### src/rtl/mips_mem_pkg.sv
// Shared definitions for the MEM-stage data-memory access path.
//
// Contents:
//   MEM_BYTE / MEM_HALF / MEM_WORD  - EX/MEM access-size encodings
//                                     (2'b11 is handled like a word)
//   memState_e                      - access controller FSM states
//   DEFAULT_TIMEOUT_CYCLES          - default WAIT abort limit
//   DEFAULT_ERR_RDATA               - read data returned by an aborted load
//   isMisaligned()                  - alignment check shared by the stage
package mips_mem_pkg;

  localparam logic [1:0] MEM_BYTE = 2'b00;
  localparam logic [1:0] MEM_HALF = 2'b01;
  localparam logic [1:0] MEM_WORD = 2'b10;

  localparam int unsigned DEFAULT_TIMEOUT_CYCLES = 255;
  localparam logic [31:0] DEFAULT_ERR_RDATA      = 32'hDEAD_BEEF;

  typedef enum logic [1:0] {
    IDLE = 2'd0,
    WAIT = 2'd1,
    DONE = 2'd2
  } memState_e;

  // Halfwords must sit on an even address, words on a multiple of four.
  // Bytes can never be misaligned.
  function automatic logic isMisaligned(input logic [1:0] size, input logic [1:0] lane);
    logic result;
    result = 1'b0;
    case (size)
      MEM_HALF:        result = lane[0];
      MEM_WORD, 2'b11: result = (lane != 2'b00);
      default:         result = 1'b0;
    endcase
    return result;
  endfunction

endpackage

### src/rtl/load_align_ext.sv
// Load data alignment and extension for the MEM stage.
//
// Picks the addressed byte or halfword out of a raw 32-bit memory word and
// sign- or zero-extends it to 32 bits. Purely combinational.
//
// Ports:
//   rdata_i     in  32  raw word returned by data memory
//   lane_i      in  2   low two bits of the effective byte address
//   size_i      in  2   access size (byte/half/word, 2'b11 = word)
//   unsigned_i  in  1   zero-extend instead of sign-extend
//   data_o      out 32  aligned, extended load result
module load_align_ext
  import mips_mem_pkg::*;
(
  input  logic [31:0] rdata_i,
  input  logic [1:0]  lane_i,
  input  logic [1:0]  size_i,
  input  logic        unsigned_i,
  output logic [31:0] data_o
);

  logic [7:0]  byteSel;
  logic [15:0] halfSel;

  // Byte lane follows both address bits; halfword lane only the upper one
  // since halfwords are already known to be aligned.
  always_comb begin
    byteSel = rdata_i[7:0];
    case (lane_i)
      2'd0:    byteSel = rdata_i[7:0];
      2'd1:    byteSel = rdata_i[15:8];
      2'd2:    byteSel = rdata_i[23:16];
      default: byteSel = rdata_i[31:24];
    endcase
    halfSel = lane_i[1] ? rdata_i[31:16] : rdata_i[15:0];
  end

  // Fill the upper bits with the selected value's MSB unless the load is
  // an unsigned variant (lbu/lhu).
  always_comb begin
    data_o = rdata_i;
    case (size_i)
      MEM_BYTE: data_o = {{24{~unsigned_i & byteSel[7]}}, byteSel};
      MEM_HALF: data_o = {{16{~unsigned_i & halfSel[15]}}, halfSel};
      default:  data_o = rdata_i;
    endcase
  end

endmodule

### src/rtl/mem_access_stage.sv
// MEM-stage data-memory access controller.
//
// Turns EX/MEM load/store controls into a req/ack transaction on a
// variable-latency data-memory port, stalls the pipeline while the access
// is in flight, and hands the extended load result to MEM/WB.
//
// Optional feature: define DMEM_TIMEOUT_EN to abort a WAIT that sees no ack
// within TIMEOUT_CYCLES cycles (a timed-out load returns ERR_RDATA). Without
// it, WAIT holds until ack arrives.
//
// Ports:
//   clk, rst                 clock, synchronous active-high reset
//   EX_MEM_MemRead/MemWrite  load / store present in MEM (write wins)
//   EX_MEM_MemSize           00 byte, 01 half, 10/11 word
//   EX_MEM_MemUnsigned       zero-extend loads
//   EX_MEM_ALUResult         effective byte address
//   EX_MEM_WriteData         store data
//   dmem_req/we/addr/be/wdata  registered memory request
//   dmem_ack, dmem_rdata     memory completion and raw read word
//   DataMemoryReadData       registered, extended load result
//   DataMemoryAddress        pass-through of EX_MEM_ALUResult
//   mem_stall                freeze upstream pipeline, hold MEM/WB
//   misaligned_exc           misaligned access flag
module mem_access_stage
  import mips_mem_pkg::*;
#(
  parameter int unsigned TIMEOUT_CYCLES = DEFAULT_TIMEOUT_CYCLES,
  parameter logic [31:0] ERR_RDATA      = DEFAULT_ERR_RDATA
)
(
  input  logic        clk,
  input  logic        rst,
  input  logic        EX_MEM_MemRead,
  input  logic        EX_MEM_MemWrite,
  input  logic [1:0]  EX_MEM_MemSize,
  input  logic        EX_MEM_MemUnsigned,
  input  logic [31:0] EX_MEM_ALUResult,
  input  logic [31:0] EX_MEM_WriteData,
  output logic        dmem_req,
  output logic        dmem_we,
  output logic [31:0] dmem_addr,
  output logic [3:0]  dmem_be,
  output logic [31:0] dmem_wdata,
  input  logic        dmem_ack,
  input  logic [31:0] dmem_rdata,
  output logic [31:0] DataMemoryReadData,
  output logic [31:0] DataMemoryAddress,
  output logic        mem_stall,
  output logic        misaligned_exc
);

  memState_e stateQ, stateD;

  logic        accessReq;
  logic        misaligned;
  logic        startAccess;
  logic        finishWait;
  logic        timeoutHit;
  logic [3:0]  storeBe;
  logic [31:0] storeWdata;
  logic [31:0] alignedData;

  logic        dmemReqQ;
  logic        dmemWeQ;
  logic [31:0] dmemAddrQ;
  logic [3:0]  dmemBeQ;
  logic [31:0] dmemWdataQ;
  logic [1:0]  laneQ;
  logic [1:0]  sizeQ;
  logic        unsignedQ;
  logic [31:0] readDataQ;

  assign accessReq   = EX_MEM_MemRead | EX_MEM_MemWrite;
  assign misaligned  = isMisaligned(EX_MEM_MemSize, EX_MEM_ALUResult[1:0]);
  assign startAccess = (stateQ == IDLE) && accessReq && !misaligned;
  assign finishWait  = (stateQ == WAIT) && (dmem_ack || timeoutHit);

`ifdef DMEM_TIMEOUT_EN
  localparam int CNT_W = ($clog2(TIMEOUT_CYCLES + 1) > 8) ? $clog2(TIMEOUT_CYCLES + 1) : 8;

  logic [CNT_W-1:0] waitCntQ, waitCntD;

  // Counter reads 0 in the first WAIT cycle, so the Nth WAIT cycle sees
  // N-1. An ack in the same cycle as the limit wins.
  assign timeoutHit = (stateQ == WAIT) && !dmem_ack &&
                      (waitCntQ == CNT_W'(TIMEOUT_CYCLES - 1));

  always_comb begin
    waitCntD = '0;
    if (stateQ == WAIT) begin
      waitCntD = waitCntQ + 1'b1;
    end
  end

  always_ff @(posedge clk) begin
    if (rst) begin
      waitCntQ <= '0;
    end else begin
      waitCntQ <= waitCntD;
    end
  end
`else
  logic unusedTimeoutCycles;

  assign timeoutHit          = 1'b0;
  assign unusedTimeoutCycles = (TIMEOUT_CYCLES != 0);
`endif

  // State register.
  always_ff @(posedge clk) begin
    if (rst) begin
      stateQ <= IDLE;
    end else begin
      stateQ <= stateD;
    end
  end

  // Next-state logic. DONE always returns to IDLE so that the access still
  // sitting on EX/MEM during DONE is not started a second time.
  always_comb begin
    stateD = stateQ;
    case (stateQ)
      IDLE:    if (startAccess) stateD = WAIT;
      WAIT:    if (finishWait)  stateD = DONE;
      DONE:    stateD = IDLE;
      default: stateD = IDLE;
    endcase
  end

  // FSM outputs. The stall is raised combinationally in IDLE so the
  // pipeline freezes in the same cycle the access is first seen.
  always_comb begin
    mem_stall      = 1'b0;
    misaligned_exc = 1'b0;
    case (stateQ)
      IDLE: begin
        mem_stall      = accessReq && !misaligned;
        misaligned_exc = accessReq && misaligned;
      end
      WAIT:    mem_stall = 1'b1;
      default: begin
        mem_stall      = 1'b0;
        misaligned_exc = 1'b0;
      end
    endcase
  end

  // Store lane placement: data is replicated across every lane it could
  // occupy and the byte enables pick the lane(s) actually written.
  always_comb begin
    storeBe    = 4'b1111;
    storeWdata = EX_MEM_WriteData;
    case (EX_MEM_MemSize)
      MEM_BYTE: begin
        storeBe    = 4'b0001 << EX_MEM_ALUResult[1:0];
        storeWdata = {4{EX_MEM_WriteData[7:0]}};
      end
      MEM_HALF: begin
        storeBe    = EX_MEM_ALUResult[1] ? 4'b1100 : 4'b0011;
        storeWdata = {2{EX_MEM_WriteData[15:0]}};
      end
      default: begin
        storeBe    = 4'b1111;
        storeWdata = EX_MEM_WriteData;
      end
    endcase
  end

  load_align_ext u_load_align_ext (
    .rdata_i    (dmem_rdata),
    .lane_i     (laneQ),
    .size_i     (sizeQ),
    .unsigned_i (unsignedQ),
    .data_o     (alignedData)
  );

  // Request registers are captured once on entry to WAIT and held stable
  // for the whole transaction. Lane, size and signedness are captured too
  // so load extraction does not depend on the frozen EX/MEM inputs.
  always_ff @(posedge clk) begin
    if (rst) begin
      dmemReqQ   <= 1'b0;
      dmemWeQ    <= 1'b0;
      dmemAddrQ  <= '0;
      dmemBeQ    <= '0;
      dmemWdataQ <= '0;
      laneQ      <= '0;
      sizeQ      <= '0;
      unsignedQ  <= 1'b0;
      readDataQ  <= '0;
    end else begin
      dmemReqQ <= (stateD == WAIT);
      if (startAccess) begin
        dmemWeQ    <= EX_MEM_MemWrite;
        dmemAddrQ  <= {EX_MEM_ALUResult[31:2], 2'b00};
        dmemBeQ    <= storeBe;
        dmemWdataQ <= storeWdata;
        laneQ      <= EX_MEM_ALUResult[1:0];
        sizeQ      <= EX_MEM_MemSize;
        unsignedQ  <= EX_MEM_MemUnsigned;
      end
      if (finishWait && !dmemWeQ) begin
        readDataQ <= dmem_ack ? alignedData : ERR_RDATA;
      end
    end
  end

  assign dmem_req           = dmemReqQ;
  assign dmem_we            = dmemWeQ;
  assign dmem_addr          = dmemAddrQ;
  assign dmem_be            = dmemBeQ;
  assign dmem_wdata         = dmemWdataQ;
  assign DataMemoryReadData = readDataQ;
  assign DataMemoryAddress  = EX_MEM_ALUResult;

endmodule

### config.mk
export PLATFORM = ihp-sg13g2
export DESIGN_NAME = mem_access_stage
export DESIGN_NICKNAME = d
export VERILOG_FILES = /design/src/rtl/mips_mem_pkg.sv /design/src/rtl/load_align_ext.sv /design/src/rtl/mem_access_stage.sv
export SDC_FILE = /design/constraint.sdc
export NUM_CORES = 1
export LEC_CHECK = 0
export BUFFER_PORTS_ARGS = -buffer_cell sg13g2_buf_4
export CAP_MARGIN = 20
export CORE_MARGIN = 25
export CORE_UTILIZATION = 50
export CTS_BUF_LIST = sg13g2_buf_16
export CTS_CLUSTER_DIAMETER = 200
export DETAILED_ROUTE_END_ITERATION = 7
export HOLD_SLACK_MARGIN = 0.06
export PLACE_DENSITY = 0.85
export RECOVER_POWER = 25
export SLEW_MARGIN = 20
export SYNTH_ARGS = -nofsm -noshare
export SYNTH_HDL_FRONTEND = slang
export SYNTH_SLANG_ARGS = --single-unit
### constraint.sdc
create_clock -name clk -period 2.6 [get_ports clk]
set_input_delay 0.52 -clock clk [delete_from_list [all_inputs] [get_ports clk]]
set_output_delay 0.52 -clock clk [all_outputs]
set_load 0.03 [all_outputs]
==> out/metrics.yaml, run 1 <==
outcome: "finished, violations left"
violations_in_the_final_reports: "fanout limit"
path_delay_family: "buffers and inverters"
cp_data_required_time_ns: 2.08
cts_hold_buffers: 0
tritoncts_num_sinks: 106
wire_length_of_the_first_global_routing_pass_mm: 41.5
p_sw_frac: 0.204
final_critical_path_setup_slack_ns: 0.653
maxCapViolations: 0
power.sequential.fraction: 0.529
final-hold-violation-count: 0
worst_setup_hold_path_clk_slew_ns: 0.03
worst_clock_skew_ns: 0.00670
routed_wl_mm: 28.5
total_buffers_and_inverters_traversed_by_the_critical_path: 4
effective_utilization_at_floorplan: 0.514
dp_hpwl_mm: 24.3
worstSetupStartpointType: "input port"
placeableCoreArea_sq_mm: 0.0199
postPlaceCellArea_sq_mm: 0.0140
postCtsSetupBuffers: 0
highest_count_cells_in_the_layout_ignoring_fill_and_taps: "buf_4, buf_1, dfrbpq_1, tiehi, a21oi_1"
slowest_delay_ns: 0.19
routabilityCongestion: 0.585
final_common_cell: "buf_4"
drive_gt1_frac: 0.212
dpl_worst_slack_ns: 0.654
power_leakage_nw: 452
comb_power_share: 0.159
cts_repair_resize_count: 0
maximum_number_of_pins_on_one_net_before_global_route_repair: 17
cts-buffers-inserted: 17
chip_height_microns: 193
cp.depth: 6
synth_cell_type_count: 27
timing.fmax_mhz: 514
peak_fanout_along_the_critical_path: 8
track_usage: 0.102
power.internal_mw: 3.62
first_global_vias: 5565
setup-tns-final_ns: 0
floorplan.rows: 37
drc: 0
pwr_density_cell_mw_per_mm2: 316
finalNetCount: 1072
largest_family_of_logic_cells_by_synthesized_area: "simple AND/OR/NAND/NOR gates"
hold-path-cell-count: 2
fanout_violations: 1
h-tree-depth: 4
grt_overflow_total: 0
num_tap_cells: 0
finalSetupViolations: 0
min_period_over_period: 0.749
routed_via_density: 5.54
io_buffer_count: 237
tritoncts_clock_tree: "done"
floorplan.die.width_microns: 193
power.net_switching_mw: 0.929
n_fill_cell: 917
critical_path.endpoint_type: "primary output"
synth_compound_gate_area_share: 0.163
areaGrowthSynthToFinish_pct: 40.7
tightestPinTransition_ns: 0.361
path_cells: "buf_4 -> buf_1 -> buf_1 -> a21oi_1 -> nor4_1 -> buf_4"
pin_count: 240
synthMuxAreaShare: 0.0497
detailroute.via_count: 5381
grt_setup_unrepaired: "false"
ys_seq_elements: 106
vdd_drop_max_mv: 14.3
synthesis.area_sq_mm: 0.0102
detail_route.first_pass.iterations: 4
clock-root-buffer: "buf_16"
r2r.worst_path.cells: 7
drv_slew: 0
drtAntennaViolNets: 0
yosys.area_share.simple: 0.186
design.die.area_sq_mm: 0.0372
maxSlewHeadroom: 0.856
hp-class: "register to register"
antenna_found_initial: 0
synth-seq-area-share: 0.508
design_area_sq_mm: 0.0144
first_drt_iteration_drcs: 383
synth_cells: 632
parity_gate_share_of_the_synthesized_area_counting_xor_and_xnor_cells: 0
num_antenna_cells: 0
power_frac_clock: 0.313
slowest_cell_on_crit_path: "buf_1"
synth.avg_cell_area_sq_um: 16.2
clock_tree.buffer_depth: 2
crit_path_class: "input port to primary output"
finalCriticalPeriod_ns: 1.95
wire_per_inst_microns: 29.3
clk_latency_ns: 0.22
yosys_warnings: 1
worst_ep_arrival_time_ns: 1.43
## final timing paths
| check | start | to | slack [ns] |
|---|---|---|---|
| setup / recovery | EX_MEM_MemSize[1] | misaligned_exc | 0.65 |
| hold / removal | dmem_addr[11] | dmem_addr[11] | 0.30 |
| setup reg to reg | laneQ[1] | DataMemoryReadData[19] | 1.08 |
| hold reg to reg | dmem_addr[11] | dmem_addr[11] | 0.30 |
## stage by stage
step	total power, mW	hold slack, ns	instances	util
5_1_grt	4.68	0.316	972	0.724
3_5_place_dp	3.19	0.300	949	0.705
3_3_place_gp	3.16	0.293	949	0.705
4_1_cts	4.61	0.309	972	0.746
2_1_floorplan	2.87	0.283	738	-
6_report	4.55	0.304	972	0.724
## layout make-up
class,count,area (sq um),area share
clock buffer,17,771,0.0536
clock inverter,6,32.7,0.00227
inverter,16,87.1,0.00605
multi-input combinational,422,4070,0.283
timing repair buffer,297,3450,0.240
tie,108,784,0.0545
sequential,106,5190,0.361
## power groups by stage
stage / Combinational (mW) / Clock, mW / Sequential (mW)
2_1_floorplan: 0.353 / 0 / 2.51
3_5_place_dp: 0.759 / 0 / 2.43
6_report: 0.721 / 1.42 / 2.40
5_1_grt: 0.778 / 1.49 / 2.41
4_1_cts: 0.762 / 1.44 / 2.41
3_3_place_gp: 0.740 / 0 / 2.42
## cells by family after synthesis
logic type,Yosys count
compound gates,176
simple gates,218
buf+inv,102
other cells,2
mux,28
flops,106
## routing by layer
| layer | track usage | routed length, microns | up-vias |
|---|---|---|---|
| Metal1 | - | - | 2745 |
| Metal2 | 0.275 | 15900 | 2475 |
| Metal3 | 0.144 | 11600 | 161 |
| Metal4 | 0.00400 | 1040 | 0 |
| Metal5 | 0 | 0 | - |
## state kept, by name, indices dropped and copies added (netlist names)
name and count:
dmem_we 1, DataMemoryReadData 32, sizeQ 2, stateQ 2
dmem_be 4, laneQ 2, unsignedQ 1, dmem_addr 30
dmem_wdata 32
## cells in the mapped netlist
| library cell | number | area (sq um) |
|---|---|---|
| a21o_1 | 2 | 25.4 |
| a21oi_1 | 98 | 889 |
| a221oi_1 | 9 | 131 |
| a22oi_1 | 8 | 86.8 |
| and2_1 | 10 | 90.7 |
| and3_1 | 2 | 25.4 |
| buf_1 | 64 | 464 |
| buf_16 | 2 | 90.7 |
| buf_2 | 10 | 90.7 |
| buf_4 | 3 | 43.5 |
| buf_8 | 7 | 165 |
| dfrbpq_1 | 106 | 5190 |
| inv_1 | 16 | 87.1 |
| mux2_1 | 28 | 508 |
| nand2_1 | 75 | 544 |
| nand2b_1 | 73 | 662 |
| nand3_1 | 2 | 18.1 |
| nand3b_1 | 3 | 38.1 |
| nand4_1 | 7 | 76.2 |
| nor2_1 | 23 | 167 |
| nor2b_1 | 10 | 90.7 |
| nor3_2 | 9 | 147 |
| nor4_1 | 1 | 10.9 |
| o21ai_1 | 59 | 535 |
| or2_1 | 3 | 27.2 |
| tiehi | 1 | 7.26 |
| tielo | 1 | 7.26 |
## worst min-delay path: cells and delay by family, from the launching register on
| family | cells | cell delay [ns] |
|---|---|---|
| AO/OA/AOI/OAI | 1 | 0.05 |
| flip-flops | 1 | 0.17 |
| AND/OR/NAND/NOR | 1 | 0.04 |
Power figures use the tool's default switching activity.
==> inputs of run 2 (changes only) <==
--- a/config.mk
+++ b/config.mk
@@ -5,6 +5,7 @@
 export SDC_FILE = /design/constraint.sdc
 export NUM_CORES = 1
 export LEC_CHECK = 0
+export ABC_AREA = 1
 export BUFFER_PORTS_ARGS = -buffer_cell sg13g2_buf_4
 export CAP_MARGIN = 20
 export CORE_MARGIN = 25
==> constraint.sdc (replaced) <==
create_clock -name clk -period 2.05 [get_ports clk]
set_input_delay 0.41 -clock clk [delete_from_list [all_inputs] [get_ports clk]]
set_output_delay 0.41 -clock clk [all_outputs]
set_load 0.03 [all_outputs]
==> run 2 against run 1 <==
Net effect:
- the run still ends with fanout limit unresolved
- total power up 28%
- first-iteration DRC count shrank 16%
- clock power is 26% higher
- critical endpoint is now mem_stall
- synthesized cell count is 6.0% higher
- critical path depth increased by 1
- final area up 2.7%
- worst setup slack got worse by 0.21 ns
- largest power group unchanged
- final cell count grew 5.7%
- utilization fell by 1.7 points
==> out/metrics.yaml, run 2 <==
first_global_vias: 5592
dp_hpwl_mm: 22.8
routed_via_density: 5.15
h-tree-depth: 4
cts_hold_buffers: 0
finalSetupViolations: 0
drv_slew: 0
drtAntennaViolNets: 0
drive_gt1_frac: 0.289
detailroute.via_count: 5289
areaGrowthSynthToFinish_pct: 38.5
clock_tree.buffer_depth: 2
grt_overflow_total: 0
maxSlewHeadroom: 0.838
finalCriticalPeriod_ns: 1.61
vdd_drop_max_mv: 5.80
clock-root-buffer: "buf_16"
final_common_cell: "buf_4"
floorplan.die.width_microns: 196
first_drt_iteration_drcs: 321
routed_wl_mm: 26.9
maximum_number_of_pins_on_one_net_before_global_route_repair: 17
worst_r2r_startpoint: "stateQ[0]"
final-hold-violation-count: 0
synth-seq-area-share: 0.487
postCtsSetupBuffers: 0
io_buffer_count: 237
cts-buffers-inserted: 17
effective_utilization_at_floorplan: 0.511
grt_setup_unrepaired: "false"
commonest_cells_in_the_netlist: "dfrbpq_1, o21ai_1, inv_1"
critical_path.endpoint_type: "primary output"
top_layer_used: "Metal4"
highest_count_cells_in_the_layout_ignoring_fill_and_taps: "buf_4, buf_1, dfrbpq_1, tiehi, o21ai_1"
wire_length_of_the_first_global_routing_pass_mm: 40.0
min_period_over_period: 0.785
peak_fanout_along_the_critical_path: 6
worst_setup_hold_path_clk_slew_ns: 0.03
placeableCoreArea_sq_mm: 0.0209
r2r.worst_path.cells: 7
metal4RoutedLength_microns: 714
worstSetupStartpointType: "input port"
num_tap_cells: 0
tightestPinTransition_ns: 0.405
finalNetCount: 1127
drt-metal2-wl_mm: 14.3
crit_path_class: "input port to primary output"
clk_latency_ns: 0.21
maxCapViolations: 0
cp-endpoint: "mem_stall"
pwr_density_cell_mw_per_mm2: 395
ys_top_cells_by_area: "dfrbpq_1, o21ai_1, a21oi_2, a21oi_1, inv_1"
wire_per_inst_microns: 26.2
tritoncts_num_sinks: 106
chip_height_microns: 196
dpl_worst_slack_ns: 0.329
fraction_of_post_synthesis_cell_area_in_the_top_cell_type_by_area: 0.487
ys_seq_elements: 106
slowest_delay_ns: 0.17
synth_cells: 670
violations_in_the_final_reports: "fanout limit"
cp-startpoint: "EX_MEM_MemSize[1]"
track_usage: 0.0930
tritoncts_clock_tree: "done"
synth_cell_type_count: 31
finalHoldWorstSlack_ns: 0.288
min-delay-start: "dmem_addr[29]"
detail_route.first_pass.iterations: 4
worstReg2RegEnd: "DataMemoryReadData[18]"
fanout_violations: 1
path_cells: "buf_4 -> inv_4 -> nand2_2 -> a22oi_1 -> nand2_2 -> nand2b_1 -> buf_4"
hp-class: "register to register"
timing.fmax_mhz: 621
cp_data_required_time_ns: 1.64
floorplan.rows: 38
power_leakage_nw: 487
slowest_cell_on_crit_path: "a22oi_1"
cts_repair_resize_count: 0
setup-tns-final_ns: 0
outcome: "finished, violations left"
metal3WireLength_mm: 11.9
num_antenna_cells: 0
worst_ep_arrival_time_ns: 1.20
routabilityCongestion: 0.594
synthesis.area_sq_mm: 0.0107
antenna_found_initial: 0
final_critical_path_setup_slack_ns: 0.440
synth_area_leader_cell: "dfrbpq_1"
design.die.area_sq_mm: 0.0384
yosys_warnings: 1
drc: 0
synth.avg_cell_area_sq_um: 15.9
synth_top_flop_cell: "dfrbpq_1"
pin_count: 240
n_fill_cell: 1040
reg2reg_setup_slack_ns: 0.64
worst_clock_skew_ns: 0.00536
[run 2: cell types whose count changed after synthesis, sizes merged, moves of 3 or more]
cell / change
nand2b: -69
mux2: -24
nand4: -7
nand3: +6
or2: -3
a22oi: -4
a21oi: +22
inv: +83
buf: -6
nor3: -4
nor2b: +20
and2: -9
nand2: -11
o21ai: +47
[run 2: worst max-delay path: cells and delay by family]
| kind | cells | cell delay, ns |
|---|---|---|
| buffers and inverters | 3 | 0.25 |
| and+or+nand+nor | 3 | 0.37 |
| AOI/OAI and AO/OA | 1 | 0.17 |
[run 2: worst min-delay path by stage]
| stage | slack (ns) | endpoint | cells past startpoint |
|---|---|---|---|
| after CTS | 0.29 | dmem_addr[29] | 2 |
| final | 0.29 | dmem_addr[29] | 2 |
| after floorplan | 0.29 | laneQ[0] | 2 |
| after global routing | 0.30 | dmem_be[0] | 2 |
| after detailed placement | 0.29 | dmem_addr[19] | 2 |
| after global placement | 0.28 | dmem_addr[11] | 2 |
[run 2: power by group]
group          switching (mW)  total [mW]  internal (mW)
Clock                   0.586        1.79           1.21
Sequential             0.0580        3.08           3.02
Combinational           0.601       0.973          0.372
Total                    1.24        5.84           4.60
[run 2: layout make-up]
type                    instances  area, sq um  share of cell area
clock buffers                  17          771              0.0522
tie cells                     108          784              0.0530
clock inverters                 6         32.7             0.00221
inverters                      99          581              0.0393
multi-input cells             383         3880               0.262
repair buffers                308         3540               0.240
flip-flops and latches        106         5190               0.351
[run 2: through the flow]
step	cells	power, mW	area, sq um	utilization
after CTS	1027	5.95	15200	0.728
after global placement	1004	4.12	14400	0.690
after detailed placement	1004	4.13	14400	0.690
final	1027	5.84	14800	0.707
after global routing	1027	6.04	14800	0.707
after floorplan	776	3.73	11400	-
[run 2: per-layer routing]
metal   track usage  vias to the layer above
Metal5            0                        -
Metal4      0.00183                        0
Metal3        0.148                      101
Metal2        0.232                     2337
Metal1            -                     2851
[run 2: cells by family after synthesis]
logic type / share of synthesized area
flip-flops: 0.487
buffers and inverters: 0.149
AND/OR/NAND/NOR: 0.116
other: 0.00136
AO/OA/AOI/OAI: 0.241
multiplexers: 0.00680
==> inputs of run 3 (changes only) <==
==> constraint.sdc (replaced) <==
create_clock -name clk -period 1.6 [get_ports clk]
set_input_delay 0.32 -clock clk [delete_from_list [all_inputs] [get_ports clk]]
set_output_delay 0.32 -clock clk [all_outputs]
set_load 0.03 [all_outputs]
==> run 3 against run 2 <==
Net effect:
- the run still ends with fanout limit unresolved
- sequential share of layout area down 0.082 points
- worst hold slack got worse by 0.0053 ns
- worst setup slack got worse by 0.28 ns
- first-iteration DRC count shrank 2.8%
- final cell count hardly changed
- utilization grew 0.17 points
- total power grew 29%
- via count grew 3.5%
- combinational power is 31% higher
- clock skew shrank 0.0015 ns
- final area increased by 0.23%
- critical endpoint unchanged
==> out/metrics.yaml, run 3 (synthesis gave the netlist of run 2 again) <==
total_buffers_and_inverters_traversed_by_the_critical_path: 4
finalCriticalPeriod_ns: 1.44
vdd_drop_max_mv: 5.99
fanout_violations: 1
reg2reg_setup_slack_ns: 0.24
worst_ep_arrival_time_ns: 1.12
first_drt_iteration_drcs: 312
final-hold-violation-count: 0
drv_slew: 0
effective_utilization_at_floorplan: 0.511
floorplan.die.width_microns: 196
antenna_found_initial: 0
setup-tns-final_ns: 0
highest_count_cells_in_the_layout_ignoring_fill_and_taps: "buf_4, buf_1, dfrbpq_1, tiehi, o21ai_1"
final_util: 0.709
peak_fanout_along_the_critical_path: 7
drive_gt1_frac: 0.293
track_usage: 0.0942
finalNetCount: 1128
clock-root-buffer: "buf_16"
maximum_number_of_pins_on_one_net_before_global_route_repair: 17
min-delay-start: "dmem_rdata[6]"
wire_per_inst_microns: 26.7
hp-class: "input port to register"
final_common_cell: "buf_4"
worstReg2RegEnd: "DataMemoryReadData[21]"
routed_via_density: 5.32
areaGrowthSynthToFinish_pct: 38.8
worst_r2r_startpoint: "stateQ[0]"
path_cells: "buf_4 -> inv_4 -> nand2_2 -> a22oi_1 -> nand2_2 -> buf_1 -> nand2b_1 -> buf_4"
worstSetupStartpointType: "input port"
h-tree-depth: 4
maxCapViolations: 0
first_global_vias: 5577
dp_hpwl_mm: 23.2
grt_overflow_total: 0
violations_in_the_final_reports: "fanout limit"
floorplan.rows: 38
routed_wl_mm: 27.5
cp_data_required_time_ns: 1.28
pin_count: 240
clk_latency_ns: 0.21
placeableCoreArea_sq_mm: 0.0209
tritoncts_num_sinks: 106
hold-path-cell-count: 3
critical_path.endpoint_type: "primary output"
num_antenna_cells: 0
cts_hold_buffers: 0
min_period_over_period: 0.903
wire_length_of_the_first_global_routing_pass_mm: 40.4
postCtsSetupBuffers: 0
timing.hold.worst_endpoint: "DataMemoryReadData[6]"
grt_setup_unrepaired: "false"
slowest_cell_on_crit_path: "buf_1"
outcome: "finished, violations left"
chip_height_microns: 196
cts-buffers-inserted: 17
detail_route.first_pass.iterations: 5
routabilityCongestion: 0.595
slowest_delay_ns: 0.17
drtAntennaViolNets: 0
crit_path_class: "input port to primary output"
path_delay_family: "buffers and inverters"
cts_repair_resize_count: 0
postPlaceCellArea_sq_mm: 0.0144
clock_tree.buffer_depth: 2
design.die.area_sq_mm: 0.0384
drc: 0
pwr_density_cell_mw_per_mm2: 508
r2r.worst_path.cells: 7
worst_clock_skew_ns: 0.00383
power_leakage_nw: 488
detailroute.via_count: 5473
timing.fmax_mhz: 692
finalSetupViolations: 0
num_tap_cells: 0
maxSlewHeadroom: 0.857
worst_setup_hold_path_clk_slew_ns: 0.03
tritoncts_clock_tree: "done"
io_buffer_count: 237
design_area_sq_mm: 0.0148
tightestPinTransition_ns: 0.359
==> run 3: cell types whose count changed in the layout (fill, tap and decap cells not counted) <==
cell,change
buf_1,-3
buf_2,+2
buf_4,+1
buf_8,+1
==> run 3: metal layers <==
layer,vias to the layer above,routed length [microns],GRT usage
Metal1,2861,-,-
Metal2,2480,14500,0.234
Metal3,132,12200,0.150
Metal4,0,742,0.00183
Metal5,-,0,0
==> run 3: worst max path at each step <==
stage	from	cells past startpoint	endpoint
3_5_place_dp	EX_MEM_MemSize[1]	9	dmem_addr[27]
3_3_place_gp	EX_MEM_MemWrite	7	mem_stall
6_report	EX_MEM_MemSize[1]	8	mem_stall
4_1_cts	EX_MEM_MemSize[1]	8	mem_stall
5_1_grt	EX_MEM_MemSize[1]	8	mem_stall
2_1_floorplan	EX_MEM_MemSize[0]	9	mem_stall
==> run 3: cell type report <==
cell class | count | area (sq um)
Clock buffer | 17 | 771
Clock inverter | 6 | 32.7
Fill cell | 1032 | 6080
Inverter | 99 | 581
Multi-Input combinational cell | 383 | 3880
Sequential cell | 106 | 5190
Tie cell | 108 | 784
Timing Repair Buffer | 309 | 3570
==> run 3: metrics by stage <==
step / worst slack (ns) / total power [mW] / std cells / hold slack (ns)
6_report: 0.155 / 7.52 / 1028 / 0.283
5_1_grt: 0.0703 / 7.76 / 1028 / 0.272
4_1_cts: 0.146 / 7.63 / 1028 / 0.264
3_5_place_dp: 0.122 / 5.30 / 1005 / 0.286
3_3_place_gp: 0.152 / 5.28 / 1005 / 0.283
2_1_floorplan: 0.217 / 4.78 / 776 / 0.290
==> run 3: worst min-delay path: stages <==
cell	delay (ns)
buf_4	0.06
nand2_1	0.03
a21oi_1	0.05
==> run 3: power by group <==
group	internal (mW)	total [mW]	switching, mW
clock	1.54	2.31	0.761
combinational	0.495	1.27	0.771
sequential	3.87	3.95	0.0784
total	5.91	7.52	1.61
